### src/rtl/if_fetch_ctrl_pkg.sv
// Shared constants and state encoding for the fetch-stage PC controller.
package if_fetch_ctrl_pkg;

    localparam logic [63:0] DEF_RESET_PC = 64'h0000_0000_8000_0000;
    localparam logic [31:0] NOP_INST     = 32'h0000_0013;

    typedef enum logic [1:0] {
        S_BOOT  = 2'd0,
        S_FETCH = 2'd1,
        S_REDIR = 2'd2
    } fetch_state_e;

endpackage

### src/rtl/if_fetch_queue.sv
// Small circular buffer of {pc,inst} pairs feeding the IF/ID register.
module if_fetch_queue
    import if_fetch_ctrl_pkg::*;
#(
    parameter int AW    = 64,
    parameter int DEPTH = 2
) (
    input  logic                     clk,
    input  logic                     rst_n,
    input  logic                     push_i,
    input  logic [AW-1:0]            push_pc_i,
    input  logic [31:0]              push_inst_i,
    input  logic                     pop_i,
    input  logic                     flush_i,
    output logic [$clog2(DEPTH):0]   count_o,
    output logic                     head_valid_o,
    output logic [AW-1:0]            head_pc_o,
    output logic [31:0]              head_inst_o
);

    localparam int PW = $clog2(DEPTH);
    localparam int CW = PW + 1;
    localparam logic [CW-1:0] FULL = CW'(DEPTH);

    logic [AW-1:0] mem_pc_q   [DEPTH];
    logic [31:0]   mem_inst_q [DEPTH];
    logic [PW-1:0] wr_ptr_q, rd_ptr_q;
    logic [CW-1:0] count_q;
    logic [AW-1:0] last_pc_q;
    logic [31:0]   last_inst_q;
    logic          not_empty;
    logic          do_push, do_pop;

    assign not_empty = (count_q != '0);
    assign do_push   = push_i & ~flush_i;
    assign do_pop    = pop_i & not_empty & ~flush_i;

    always_ff @(posedge clk or negedge rst_n) begin
        if (!rst_n) begin
            wr_ptr_q    <= '0;
            rd_ptr_q    <= '0;
            count_q     <= '0;
            last_pc_q   <= '0;
            last_inst_q <= NOP_INST;
        end else begin
            // Remember what the head showed so an empty queue keeps presenting it.
            if (not_empty) begin
                last_pc_q   <= mem_pc_q[rd_ptr_q];
                last_inst_q <= mem_inst_q[rd_ptr_q];
            end
            if (flush_i) begin
                wr_ptr_q <= '0;
                rd_ptr_q <= '0;
                count_q  <= '0;
            end else begin
                if (do_push) wr_ptr_q <= wr_ptr_q + PW'(1);
                if (do_pop)  rd_ptr_q <= rd_ptr_q + PW'(1);
                if (do_push && !do_pop)      count_q <= count_q + CW'(1);
                else if (!do_push && do_pop) count_q <= count_q - CW'(1);
            end
        end
    end

    always_ff @(posedge clk) begin
        if (do_push) begin
            mem_pc_q[wr_ptr_q]   <= push_pc_i;
            mem_inst_q[wr_ptr_q] <= push_inst_i;
        end
    end

    always @(posedge clk) begin
        if (rst_n) begin
            assert (count_q <= FULL);
            assert (!(pop_i && !flush_i && count_q == '0));
            assert (!(push_i && !flush_i && !pop_i && count_q == FULL));
        end
    end

    assign count_o      = count_q;
    assign head_valid_o = not_empty;
    assign head_pc_o    = not_empty ? mem_pc_q[rd_ptr_q]   : last_pc_q;
    assign head_inst_o  = not_empty ? mem_inst_q[rd_ptr_q] : last_inst_q;

endmodule

### src/rtl/if_fetch_ctrl.sv
// Fetch-stage PC controller: boot/fetch/redirect FSM, PC register and accept logic.
module if_fetch_ctrl
    import if_fetch_ctrl_pkg::*;
#(
    parameter int                    ADDR_WIDTH = 64,
    parameter logic [ADDR_WIDTH-1:0] RESET_PC   = ADDR_WIDTH'(DEF_RESET_PC),
    parameter int                    Q_DEPTH    = 2
) (
    input  logic                  clk,
    input  logic                  rst_n,
    output logic                  inst_addr_valid,
    output logic [ADDR_WIDTH-1:0] inst_addr,
    input  logic [31:0]           inst,
    input  logic                  inst_valid,
    input  logic                  redirect_valid,
    input  logic [ADDR_WIDTH-1:0] redirect_pc,
    output logic                  if_id_valid,
    output logic [ADDR_WIDTH-1:0] if_id_pc,
    output logic [31:0]           if_id_inst,
    input  logic                  if_id_ready
);

    localparam int CW = $clog2(Q_DEPTH) + 1;
    localparam logic [CW-1:0] Q_FULL = CW'(Q_DEPTH);

    fetch_state_e          state_q;
    logic [ADDR_WIDTH-1:0] pc_q;
    logic                  addr_vld_q;
    logic [CW-1:0]         q_count;
    logic                  pop, accept, flush;
    logic [ADDR_WIDTH-1:0] redir_aligned;

    assign redir_aligned = redirect_pc & ~ADDR_WIDTH'(3);
    assign pop    = if_id_valid & if_id_ready;
    assign accept = (state_q == S_FETCH) & inst_valid & ~redirect_valid
                  & ((q_count != Q_FULL) | pop);
    // The boot cycle never holds queued entries, so only later redirects flush.
    assign flush  = redirect_valid & (state_q != S_BOOT);

    always_ff @(posedge clk or negedge rst_n) begin
        if (!rst_n) begin
            state_q    <= S_BOOT;
            pc_q       <= RESET_PC;
            addr_vld_q <= 1'b0;
        end else begin
            case (state_q)
                S_BOOT: begin
                    state_q    <= S_FETCH;
                    addr_vld_q <= 1'b1;
                    if (redirect_valid) pc_q <= redir_aligned;
                end
                default: begin
                    if (redirect_valid) begin
                        state_q    <= S_REDIR;
                        addr_vld_q <= 1'b0;
                        pc_q       <= redir_aligned;
                    end else begin
                        state_q    <= S_FETCH;
                        addr_vld_q <= 1'b1;
                        if (accept) pc_q <= pc_q + ADDR_WIDTH'(4);
                    end
                end
            endcase
        end
    end

    assign inst_addr_valid = addr_vld_q;
    assign inst_addr       = pc_q;

    if_fetch_queue #(
        .AW    (ADDR_WIDTH),
        .DEPTH (Q_DEPTH)
    ) u_queue (
        .clk          (clk),
        .rst_n        (rst_n),
        .push_i       (accept),
        .push_pc_i    (pc_q),
        .push_inst_i  (inst),
        .pop_i        (pop),
        .flush_i      (flush),
        .count_o      (q_count),
        .head_valid_o (if_id_valid),
        .head_pc_o    (if_id_pc),
        .head_inst_o  (if_id_inst)
    );

endmodule

### config.mk
export PLATFORM = asap7
export DESIGN_NAME = if_fetch_ctrl
export DESIGN_NICKNAME = d
export VERILOG_FILES = /design/src/rtl/if_fetch_ctrl_pkg.sv /design/src/rtl/if_fetch_queue.sv /design/src/rtl/if_fetch_ctrl.sv
export SDC_FILE = /design/constraint.sdc
export NUM_CORES = 1
export LEC_CHECK = 0
export BUFFER_PORTS_ARGS = -buffer_cell BUFx3_ASAP7_75t_R
export CAP_MARGIN = 5
export CORE_ASPECT_RATIO = 0.8
export CORE_MARGIN = 1
export CORE_UTILIZATION = 24
export CORNER = BC
export CTS_CLUSTER_DIAMETER = 20
export DETAILED_ROUTE_END_ITERATION = 16
export GPL_TIMING_DRIVEN = 0
export PLACE_DENSITY = 0.45
export SYNTH_ARGS = -nofsm -noshare
export SYNTH_HDL_FRONTEND = slang
export SYNTH_SLANG_ARGS = --single-unit
### constraint.sdc
# times in ps, capacitances in fF
create_clock -name clk -period 260 [get_ports clk]
set_clock_uncertainty 10 [all_clocks]
set_input_delay 39 -clock clk [delete_from_list [all_inputs] [get_ports clk]]
set_output_delay 39 -clock clk [all_outputs]
set_load 2 [all_outputs]
# After elaboration in Yosys (flattened, before gate mapping)

Memories as Yosys holds them, arrays and structs flattened.
Index checks and enable logic that the tools add are counted.

Logic and storage cells: 60
Memories: 2
Bits in latches: 0
Memory bits (read-only): 0
Bits in writable memories: 192
Output and inout bits: 162
Register bits: 167

Reductions and logical operators: 12
Bitwise gates (word level): 11
Shifts and indexed selects: 0
Divide/modulo/power cells: 0
Mux-type cells: 19
$mul: 0
Order comparisons: 0
Equality and inequality tests: 3
$add $sub $neg: 5

Memory list:

| memory             | words | bits a word | rd ports | clocked after memory_dff | write ports | line                 | RTL |
|---|---|---|---|---|---|---|---|
| u_queue.mem_pc_q   | 2     | 64          | 1        | 0                        | 1           | if_fetch_queue.sv:25 | `logic [AW-1:0] mem_pc_q [DEPTH];` |
| u_queue.mem_inst_q | 2     | 32          | 1        | 0                        | 1           | if_fetch_queue.sv:26 | `logic [31:0] mem_inst_q [DEPTH];` |

Operators with widths:

| kind                  | number |
|---|---|
| $mux 64               | 5 |
| $add 64x3->64 const B | 1 |
| $mux 32               | 1 |
| $mux 2                | 5 |
| $reduce_bool 2->1     | 5 |
| $and 1x1->1           | 8 |
| $mux 1                | 8 |
| $ne 2x2->1 const B    | 2 |
| $reduce_bool 3->1     | 1 |
| $add 1x1->1 const B   | 2 |
| $add 2x1->2 const B   | 1 |
| $eq 2x1->1 const B    | 1 |
| $logic_and 1x1->1     | 2 |
| $logic_not 1->1       | 2 |
| $logic_not 2->1       | 1 |
| $not 1->1             | 2 |
| $reduce_and 2->1      | 1 |
| $sub 2x1->2 const B   | 1 |
| $or 1x1->1            | 1 |

# Depth between registers and ports, before layout

Gate-level depths: netlist (run 1).

Depth after elaboration: 10
Mapped depth: 9
Gate-level depth less buffers: 6

# By module

A second synthesis (run 1) with hierarchy kept.

Cells, all modules: 1810
Area total of the unflattened synthesis: 246.038 µm²

By module, submodules not included:

| module         | cells an instance | times used | area each (µm²) |
|---|---|---|---|
| if_fetch_queue | 1286              | 1          | 178.430 |
| if_fetch_ctrl  | 524               | 1          | 67.607 |

# Worst setup path after synthesis (run 1)

No wires, ideal clock.

Path type: register to register
Start: reg pc_q[2] (netlist: inst_addr[2])
End: reg pc_q[43] (netlist: inst_addr[43])
Clock period less this slack: 256.4 ps
Stages on the path, launching flop included: 9
Arrival time: 231.5 ps
Setup slack: 3.6 ps
Library setup time: 14.8 ps
Path through: DFFASRHQNx1 > OR4x2 > OR2x2 > BUFx3 > OR3x1 > BUFx3 > OR4x1 > AOI211x1 > AO221x2

Cells in the longest elaborated chain, start to end: 4

RTL lines:

| item                     | line                | RTL |
|---|---|---|
| start: declaration       | if_fetch_ctrl.sv:27 | `logic [ADDR_WIDTH-1:0] pc_q;` |
| start signal: assignment | if_fetch_ctrl.sv:50 | `if (redirect_valid) pc_q <= redir_aligned;` |
| start signal: assignment | if_fetch_ctrl.sv:56 | `pc_q <= redir_aligned;` |
| start signal: assignment | if_fetch_ctrl.sv:60 | `if (accept) pc_q <= pc_q + ADDR_WIDTH'(4);` |
| $add 64x3->64            | if_fetch_ctrl.sv:60 |  |
| $mux 64                  | if_fetch_ctrl.sv:60 |  |
| $mux 64                  | if_fetch_ctrl.sv:53 | `if (redirect_valid) begin` |
| $mux 64                  | if_fetch_ctrl.sv:46 | `case (state_q)` |

No other way between the ends. The select of a mux whose other input is x is not followed.
A chain may end at the register's enable or synchronous reset.

# Final worst setup path (run 1)

Start: reg u_queue.count_q[0] (netlist: u_queue.count_o[0])
End: out if_id_pc[47]

Cells in the longest elaborated chain, start to end: 2

RTL lines:

| item                     | line                 | RTL |
|---|---|---|
| start: declaration       | if_fetch_queue.sv:28 | `logic [CW-1:0] count_q;` |
| start signal: assignment | if_fetch_queue.sv:58 | `if (do_push && !do_pop) count_q <= count_q + CW'(1);` |
| start signal: assignment | if_fetch_queue.sv:59 | `else if (!do_push && do_pop) count_q <= count_q - CW'(1);` |
| $reduce_bool 2->1        | if_fetch_queue.sv:34 | `assign not_empty = (count_q != '0);` |
| $mux 64                  | if_fetch_queue.sv:81 | `assign head_pc_o = not_empty ? mem_pc_q[rd_ptr_q] : last_pc_q;` |
| end: declaration         | if_fetch_ctrl.sv:18  | `output logic [ADDR_WIDTH-1:0] if_id_pc,` |

No other way between the ends.

==> results of run 1 <==
cell usage after synthesis (13+ instances only):
| cell | n | area, um^2 |
|---|---|---|
| OA211x2 | 100 | 11.7 |
| OAI21x1 | 32 | 3.73 |
| OR2x2 | 30 | 2.62 |
| DFFASRHQNx1 | 164 | 62.2 |
| OR3x1 | 109 | 9.54 |
| OA21x2 | 156 | 15.9 |
| INVx1 | 264 | 11.5 |
| BUFx2 | 120 | 8.75 |
| DFFHQNx1 | 188 | 54.8 |
| OR4x1 | 47 | 4.80 |
| AO21x1 | 205 | 17.9 |
| NOR2x1 | 47 | 4.11 |
| NAND2x1 | 166 | 14.5 |
| AND3x1 | 13 | 1.14 |
| OR5x1 | 22 | 2.57 |
| AOI22x1 | 27 | 3.94 |
| AND2x2 | 36 | 3.15 |
power groups by stage:
stage               Combinational (mW)  Clock [mW]  Sequential, mW
global placement                  2.58           0            3.53
finish                            2.75        1.58            3.46
floorplan                         1.75           0            3.48
CTS                               2.72        1.61            3.47
global route                      2.90        1.66            3.49
detailed placement                2.60           0            3.52
per-stage QoR:
stage / power [mW] / hold slack [ps] / std cells
floorplan: 5.23 / 3.21 / 1960
global placement: 6.11 / 28.6 / 2477
detailed placement: 6.12 / 28.9 / 2480
CTS: 7.79 / 0.135 / 2786
global route: 8.05 / 0.554 / 2842
finish: 7.79 / 3.37 / 2842
tightest hold or removal path, cell delays in order:
cell     delay, ps
BUFx2           11
BUFx3           12
BUFx2           14
AO222x2         21
layout by cell type, fill, tap and decap left out, types with 13 or more instances in the layout:
cell,count
BUFx2,351
BUFx3,326
INVx1,263
AO21x1,205
DFFHQNx1,188
NAND2x1,165
DFFASRHQNx1,164
TIEHIx1,164
OA21x2,156
OR3x1,106
OA211x2,100
OR4x1,47
NOR2x1,44
AND2x2,35
OAI21x1,32
OR2x2,28
BUFx6f,27
AOI22x1,27
OR5x1,22
BUFx16f,21
AND3x1,13
layer usage:
layer | share of wire | vias up | track usage | wire, um
M7 | 0 | - | 0 | 0
M6 | 0 | 0 | 0 | 0
M5 | 0.026 | 2 | 0.0135 | 217
M4 | 0.086 | 220 | 0.0249 | 713
M3 | 0.45 | 1159 | 0.158 | 3700
M2 | 0.44 | 11500 | 0.212 | 3670
M1 | - | 7412 | - | -
registers in the layout, indices dropped and copies added (netlist names), 2 cells and up:
register / cells
inst_addr: 62
state_q: 2
u_queue.count_o: 2
u_queue.last_inst_q: 32
u_queue.last_pc_q: 64
u_queue.mem_inst_q: 64
u_queue.mem_pc_q: 124
layout make-up:
class                   count  area [um^2]
fillers                  4769          678
clock buffers              33         7.64
clock inverters             4        0.598
inverters                 264         11.6
multi-input cells        1043          104
plain buffers             131         12.3
flip-flops and latches    352          117
repair buffers            588         49.3
well taps                 261         7.61
tie cells                 166         7.26
timing repair:
| action | 4_1_cts | 5_1_grt |
|---|---|---|
| pin swaps | 5 | 44 |
| hold endpoints to repair | 232 | 0 |
| setup buffers | 4 | 56 |
| resized for setup | 54 | 74 |
| hold buffers | 265 | 0 |
| gates cloned | 0 | 4 |
| setup endpoints to repair | 245 | 268 |
path summary, 6_finish.rpt:
| check | from | end | slack, ps | cells after the start |
|---|---|---|---|---|
| setup / recovery | u_queue.count_o[0]$_DFFE_PN0P_ | if_id_pc[47] | -43 | 7 |
| hold / removal | redirect_pc[4] | inst_addr[4]$_DFFE_PN0P_ | 3 | 4 |
| setup reg to reg | inst_addr[10]$_DFFE_PN0P_ | inst_addr[43]$_DFFE_PN0P_ | -10 | 8 |
| hold reg to reg | inst_addr[5]$_DFFE_PN0P_ | inst_addr[5]$_DFFE_PN0P_ | 31 | 1 |
| max in group asynchronous | rst_n | u_queue.last_pc_q[14]$_DFF_PN0_ | 105 | 7 |
| min in group asynchronous | rst_n | u_queue.last_pc_q[53]$_DFF_PN0_ | 13 | 5 |
logic make-up (layout without fill, tap and decap cells):
kind of cell	after synthesis	in the layout	synth area share
flip-flops	352	352	0.483
AO/OA/AOI/OAI	566	566	0.247
buffers and inverters	399	1020	0.0904
other	2	166	0.000361
AND/OR/NAND/NOR	477	477	0.179
==> metrics, run 1 <==
outcome=complete, but fails checks; failing checks=negative setup slack; register share of total power=0.444; min cycle time layout=303 ps; CP startpoint kind=register; Port Buf Inserts=256; Antenna Nets Post-Route=0; Crit. End Element=primary output; CTS Root Cell=BUFx8; Initial Utilization=0.243; Worst-Skew Late Latency=72 ps; clk slew on worst S/H paths=13 ps; initial drt markers=410; die span in x=37.5 um; switch share=0.315; critical path type=reg -> out; clock power share=0.203; flip-flop and latch count after synthesis=352; Die Y=30.4 um; Synth Cell Area=242 um^2; wire per inst=2.92 um; FMAX=3300 MHz; first-pass GRT wire length=11600 um; Arr. time, crit path=254 ps; layout cell share with drive strength beyond 1=0.428; via density per instance=7.15; Post-Syn Instances=1796; CTS Buffer Depth=3; Slew Limit Fails=0; setup_tns=-3753 ps; vias in the first global route=18000; top_reg_cell synth=DFFHQNx1; CTS sink count=352; HPWL after DPL=6160 um; Area after DPL=280 um^2; worst-margin pin slew=121 ps; Crit-path slowest cell=DFFASRHQNx1; final hold vios=0; total track usage=0.0836; CP max FO=10; TritonCTS Buffers=21; Final Cycle Share=1.17; Logic pwr share=0.353; Yosys cell types=39; CP max stage delay=45 ps; final worst setup slack=-43.3 ps; Pint=5.34 mW; # H-tree levels=1; # setup viols final=113; Synth Area per Inst=0.135 um^2; DIE AREA=1140 um^2; CTS tree=done; Placer Congestion=0.570; Top Ports=263; core box area=995 um^2; Max VDD drop=0.00686 V; drt drc=0; fin area=317 um^2; Layout area overhead=31.0%; GRT Residual Overflow=0; maxcap violations=0; Worst Path Buf+Inv=4; Leakage=184 nW; final WL=8300 um; fin util=0.319; DR vias=20300; warning count from the yosys run=1; pre-CTS WS=-48.0 ps; ys async rst share=0.466; PwrDens=24600 nW/um^2; row cnt=104; crit-path leading delay family=buffers and inverters; register area share after synthesis=0.483; RSZ-0062 raised after global routing=yes; largest net degree at the start of global routing=64; WP data required=211 ps; iteration count of the initial detailed-routing pass=4; worst rel slew slack=0.622; type of the worst min-delay path=in -> reg; number of diodes=0; Cell Chain, Critical Path=AND2x4 > INVx8 > BUFx12f > BUFx4f > OA211x2 > AO21x1 > BUFx3; Net count, final=2668; NetSw=2.46 mW
No activity file was read; power rests on OpenSTA's default activity.
==> run 2: changes to the inputs <==
- RECOVER_POWER: unset -> 50
==> run 2 against run 1 <==
Net effect: via count decreased by 0.30%; the run still ends with negative setup slack unresolved; clock power about the same; register-to-register slack about the same; critical path type unchanged; setup slack improved by 0.52 ps.
==> metrics, run 2 (synthesis gave the netlist of run 1 again) <==
CTS Root Cell=BUFx8; Leakage=183 nW; final hold vios=0; worst-margin pin slew=235 ps; wire per inst=2.92 um; reg-to-reg slack, setup=-9 ps; Placer Congestion=0.570; CP startpoint kind=register; failing checks=negative setup slack; Layout area overhead=30.7%; PwrDens=24600 nW/um^2; area of the multi-input gates=104 um^2; CP max stage delay=45 ps; outcome=complete, but fails checks; Worst-Skew Late Latency=71 ps; TritonCTS Buffers=21; Initial Utilization=0.243; drt drc=0; CTS sink count=352; Logic pwr share=0.353; register share of total power=0.444; most frequent cells in the layout=355 x BUFx2, 325 x BUFx3, 263 x INVx1; total track usage=0.0836; final worst setup slack=-42.8 ps; Crit-path slowest cell=DFFASRHQNx1; type of the worst min-delay path=in -> reg; Hold Path End=inst_addr[4]$_DFFE_PN0P_; setup_tns=-3670 ps; Antenna Nets Post-Route=0; number of diodes=0; # H-tree levels=1; Fillers=4768; NetSw=2.46 mW; HPWL after DPL=6160 um; switch share=0.315; worst rel slew slack=0.266; GRT Residual Overflow=0; FMAX=3300 MHz; number of flip-flops in the largest register=124; Port Buf Inserts=256; Top Ports=263; core box area=995 um^2; row cnt=104; M4 GRT Util=0.0249; DIE AREA=1140 um^2; initial drt markers=405; R2R cell count=8; Crit. End Element=primary output; DR vias=20300; Die Y=30.4 um; layout cell share with drive strength beyond 1=0.428; # setup viols final=113; Hold Path Depth=4; fin util=0.318; Arr. time, crit path=254 ps; crit-path leading delay family=buffers and inverters; WP data required=211 ps; R2R Path End=inst_addr[43]$_DFFE_PN0P_; most common cell after layout, fill and taps aside=BUFx2; CTS Buffer Depth=3; final WL=8300 um; Pwr Total=7.79 mW; min cycle time layout=303 ps; top flop regs=u_queue.mem_pc_q (124), u_queue.last_pc_q (64), u_queue.mem_inst_q (64); CP max FO=10; Cell Chain, Critical Path=AND2x4 > INVx8 > BUFx12f > BUFx4f > OA211x2 > AO21x1 > BUFx3; reg2reg start=inst_addr[10]$_DFFE_PN0P_; via density per instance=7.13; worst hold start=redirect_pc[4]; Slew Limit Fails=0; Reg with most FFs=u_queue.mem_pc_q; Most Used Layer, Global Route=M2; iteration count of the initial detailed-routing pass=4; maxcap violations=0; critical path type=reg -> out; first-pass GRT wire length=11600 um; sequential cell area=117 um^2; Net count, final=2668; M3 Use GR=0.158; clock power share=0.203; die span in x=37.5 um; CTS tree=done; Final Cycle Share=1.16; Max VDD drop=0.00689 V; largest net degree at the start of global routing=64; clk slew on worst S/H paths=13 ps; RSZ-0062 raised after global routing=yes; global routing usage on M2=0.212; vias in the first global route=18000; Worst Path Buf+Inv=4; Pint=5.33 mW
==> run 2: changes by cell type in the layout (fill, tap and decap cells not counted) <==
cell and change:
BUFx16f -3, BUFx2 +4, BUFx3 -1
==> run 2: power groups by stage <==
stage,Combinational [mW],Sequential [mW],Clock [mW]
floorplan,1.75,3.48,0
global placement,2.58,3.53,0
detailed placement,2.60,3.52,0
CTS,2.72,3.47,1.61
global route,2.90,3.49,1.66
finish,2.75,3.46,1.58
==> run 2: worst max path at each step <==
stage	start	end	slack (ps)	cells after the start
final	u_queue.count_o[0]$_DFFE_PN0P_	if_id_pc[47]	-43	7
after global routing	u_queue.rd_ptr_q$_DFFE_PN0P_	if_id_pc[47]	-53	7
after CTS	u_queue.rd_ptr_q$_DFFE_PN0P_	if_id_inst[8]	-49	6
after detailed placement	redirect_valid	u_queue.mem_pc_q[0][16]$_DFFE_PP_	-48	8
after global placement	redirect_valid	u_queue.mem_pc_q[0][16]$_DFFE_PP_	-50	8
after floorplan	inst_addr[2]$_DFFE_PN0P_	inst_addr[43]$_DFFE_PN0P_	4	8
==> run 2: final cells by class <==
type,instances,share of cell area
Clock buffer,33,0.0242
Clock inverter,4,0.00189
Tie cell,166,0.0230
Sequential cell,352,0.370
Timing Repair Buffer,588,0.154
Multi-Input combinational cell,1043,0.328
Inverter,264,0.0368
Tap cell,261,0.0241
Buffer,131,0.0391
==> run 2: what timing repair did <==
action,in CTS,in global routing
gates resized for setup,54,74
setup buffers,4,56
hold buffers,265,0
cloned,0,4
endpoints found under the hold margin,232,0
pin swaps,5,44
setup endpoints to repair,245,268
==> run 2: worst register-to-register path: stages (launching register included) <==
cell and delay (ps):
DFFASRHQNx1 42, BUFx6f 18, OR5x1 42, OR4x1 31
OR3x1 30, BUFx6f 20, OR4x1 29, AOI211x1 12
AO221x2 20
==> run 2: metal layers <==
metal  vias up  share of wire  wire (um)
M2       11500           0.44       3670
M4         211          0.086        716
M3        1183           0.44       3690
M6           0              0          0
M7           -              0          0
M1        7412              -          -
M5           4          0.027        224
==> run 2: per-stage QoR <==
step / hold slack [ps] / setup slack [ps] / instance area [um^2] / instances
3_5_place_dp: 28.9 / -48.0 / 280 / 2480
6_report: 3.53 / -42.8 / 316 / 2842
4_1_cts: 0.135 / -49.1 / 309 / 2786
5_1_grt: 0.554 / -53.5 / 316 / 2842
2_1_floorplan: 3.21 / 3.64 / 249 / 1960
3_3_place_gp: 28.6 / -49.8 / 279 / 2477
==> run 3: changes to the inputs <==
- CELL_PAD_IN_SITES_DETAIL_PLACEMENT: unset -> 1
- CELL_PAD_IN_SITES_GLOBAL_PLACEMENT: unset -> 1
- PLACE_DENSITY: 0.45 -> 0.53
- SYNTH_HIERARCHICAL: unset -> 1
- SYNTH_MINIMUM_KEEP_SIZE: unset -> 0
- TNS_END_PERCENT: unset -> 20
==> run 3 against run 2 <==
Net effect: the flow still finishes with violations (negative setup slack); sequential power up 13%; combinational power up 30%; first-iteration DRC count down 2.5%; non-clock buffer count up 9; largest power group unchanged; register-to-register slack worse by 66 ps; via count up 1.7%; critical endpoint is now u_queue/mem_pc_q[0][20]$_DFFE_PP_; global-route usage up 0.36 points; critical path depth up 9; sequential share of layout area down 0.67 points.
==> metrics, run 3 <==
CP max FO=7; Worst-Skew Late Latency=74 ps; R2R cell count=16; min cycle time layout=335 ps; Area after DPL=285 um^2; top cells by count, synth=297 x AO21x1, 273 x INVx1, 192 x DFFHQNx1, 164 x DFFASRHQNx1; Final Cycle Share=1.29; NetSw=3.00 mW; RSZ-0062 raised after global routing=yes; cell with the most instances after synthesis=AO21x1; drt drc=0; number of diodes=0; Crit. End Element=register; wire per inst=3.03 um; iteration count of the initial detailed-routing pass=4; initial drt markers=395; top_reg_cell synth=DFFHQNx1; Synth Cell Area=246 um^2; FMAX=2990 MHz; die span in x=37.8 um; CTS Buffer Depth=3; type of the worst min-delay path=in -> reg; reg2reg start=u_queue/count_o[0]$_DFFE_PN0P_; WP data required=312 ps; core box area=1010 um^2; GRT Residual Overflow=0; final worst setup slack=-74.7 ps; Layout area overhead=32.2%; Initial Utilization=0.243; Reg with most FFs=u_queue/mem_pc_q; # H-tree levels=1; register share of total power=0.423; Yosys cell types=44; top cell type's share of synthesized area=0.253; Port Buf Inserts=258; Hold Path Depth=6; clock power share=0.190; reg-to-reg slack, setup=-75 ps; Antenna Nets Post-Route=0; register area share after synthesis=0.480; fin area=325 um^2; worst rel slew slack=0.215; CTS tree=done; Slew Limit Fails=0; Top Ports=263; final hold vios=0; Post-Syn Instances=1810; maxcap violations=0; worst hold start=redirect_pc[15]; Net count, final=2684; CP startpoint kind=register; switch share=0.325; Placer Congestion=0.563; Arr. time, crit path=386 ps; area leader, netlist=DFFASRHQNx1; # setup viols final=352; Pint=6.24 mW; total track usage=0.0872; first-pass GRT wire length=12300 um; CTS Root Cell=BUFx8; layout cell share with drive strength beyond 1=0.395; Synth Area per Inst=0.136 um^2; top post-synthesis cells by area=DFFASRHQNx1 25%, DFFHQNx1 23%, AO21x1 11%, OA211x2 5.2%, INVx1 4.9%; flip-flop and latch count after synthesis=356; warning count from the yosys run=33; worst-margin pin slew=251 ps; most frequent cells in the layout=357 x BUFx2, 294 x AO21x1, 287 x BUFx3; clk slew on worst S/H paths=17 ps; DIE AREA=1160 um^2; largest net degree at the start of global routing=47; top flop regs=u_queue/mem_pc_q (128), u_queue/last_pc_q (64), u_queue/mem_inst_q (64); final WL=8670 um; DR vias=20600; outcome=complete, but fails checks; TritonCTS Buffers=22; Pwr Total=9.24 mW; critical path type=reg -> reg; ys async rst share=0.461; number of flip-flops in the largest register=128; Die Y=30.6 um; HPWL after DPL=6190 um; Leakage=187 nW; via density per instance=7.20; R2R Path End=u_queue/mem_pc_q[0][20]$_DFFE_PP_; pre-CTS WS=-159 ps; PwrDens=28400 nW/um^2; CTS sink count=356; most common cell after layout, fill and taps aside=BUFx2; row cnt=105; Max VDD drop=0.00639 V; Hold Path End=inst_addr[15]$_DFFE_PN0P_; failing checks=negative setup slack; vias in the first global route=19400; Logic pwr share=0.386
## run 3: changes by cell type after synthesis, moves of 17 or more
cell and change:
AND2x2 -29, AND4x1 +98, AO21x1 +92, AO21x2 +37
BUFx2 -18, BUFx6f +19, NAND2x1 -57, NOR2x1 +57
OA21x2 -126, OR2x2 -17, OR3x1 -61
## run 3: layer usage
metal	share of wire	up-vias	wire (um)	track usage
M3	0.46	1086	4020	0.173
M5	0.029	2	248	0.0142
M2	0.44	11700	3770	0.216
M6	0	0	0	0
M4	0.072	208	624	0.0222
M7	0	-	0	0
M1	-	7562	-	-
## run 3: cell families (layout without fill, tap and decap cells)
group	count (synthesis)	in the layout	synth area share
buffers and inverters	423	1045	0.105
DFF	356	356	0.480
xor gates and xnor gates	2	2	0.00130
AOI/OAI and AO/OA	567	567	0.238
and+or+nand+nor	459	459	0.175
other	3	170	0.000533
## run 3: how the worst max path moves through the flow
stage                                              start                                  end  cells after the start
after global placement    u_queue/count_o[1]$_DFFE_PN0P_    u_queue/mem_pc_q[0][59]$_DFFE_PP_                     16
final                     u_queue/count_o[0]$_DFFE_PN0P_    u_queue/mem_pc_q[0][20]$_DFFE_PP_                     16
after detailed placement  u_queue/count_o[1]$_DFFE_PN0P_  u_queue/mem_inst_q[1][20]$_DFFE_PP_                     17
after global routing      u_queue/count_o[0]$_DFFE_PN0P_    u_queue/mem_pc_q[0][29]$_DFFE_PP_                     16
after floorplan           u_queue/count_o[1]$_DFFE_PN0P_   u_queue/mem_inst_q[1][0]$_DFFE_PP_                     17
after CTS                 u_queue/count_o[0]$_DFFE_PN0P_    u_queue/mem_pc_q[0][41]$_DFFE_PP_                     16
## run 3: timing repair
item	CTS	global route
cloned	9	3
endpoints found under the setup margin	354	354
pin swaps	16	16
resized for setup	153	35
hold endpoints to repair	167	0
hold buffers	287	0
setup buffers	19	5
## run 3: final cells by class
class / instances / area [um^2]
Multi-Input combinational cell: 1028 / 104
Clock buffer: 33 / 8.70
Tap cell: 263 / 7.67
Inverter: 277 / 12.3
Fill cell: 5643 / 688
Buffer: 144 / 17.8
Timing Repair Buffer: 584 / 48.5
Sequential cell: 356 / 118
Tie cell: 170 / 7.44
Clock inverter: 7 / 0.569
## run 3: critical path, stage by stage, from the launching register on
cell and delay (ps):
DFFASRHQNx1 46, AND2x4 21, INVx8 7, BUFx12f 14, BUFx12f 11, AND2x4 13
OR3x1 22, AO21x2 23, NAND2x2 14, INVx4 8, BUFx12f 14, AND3x4 25
BUFx12f 15, BUFx12f 19, BUFx4f 16, NOR2x1 8, AO21x1 12
## run 3: per-stage QoR
stage	hold WS, ps	TNS [ps]	cells	util
floorplan	3.21	-13405	1977	-
global placement	32.9	-33634	2498	0.280
global route	1.49	-22166	2862	0.321
detailed placement	33.1	-33604	2501	0.281
CTS	0.0317	-19324	2856	0.320
finish	5.33	-18255	2862	0.321
## run 3: power by group through the flow
stage          logic (mW)  registers, mW  clock network [mW]
6_report             3.57           3.91                1.76
5_1_grt              3.76           3.95                1.84
4_1_cts              3.58           3.90                1.79
3_5_place_dp         3.34           3.95                   0
3_3_place_gp         3.32           3.95                   0
2_1_floorplan        2.33           3.89                   0
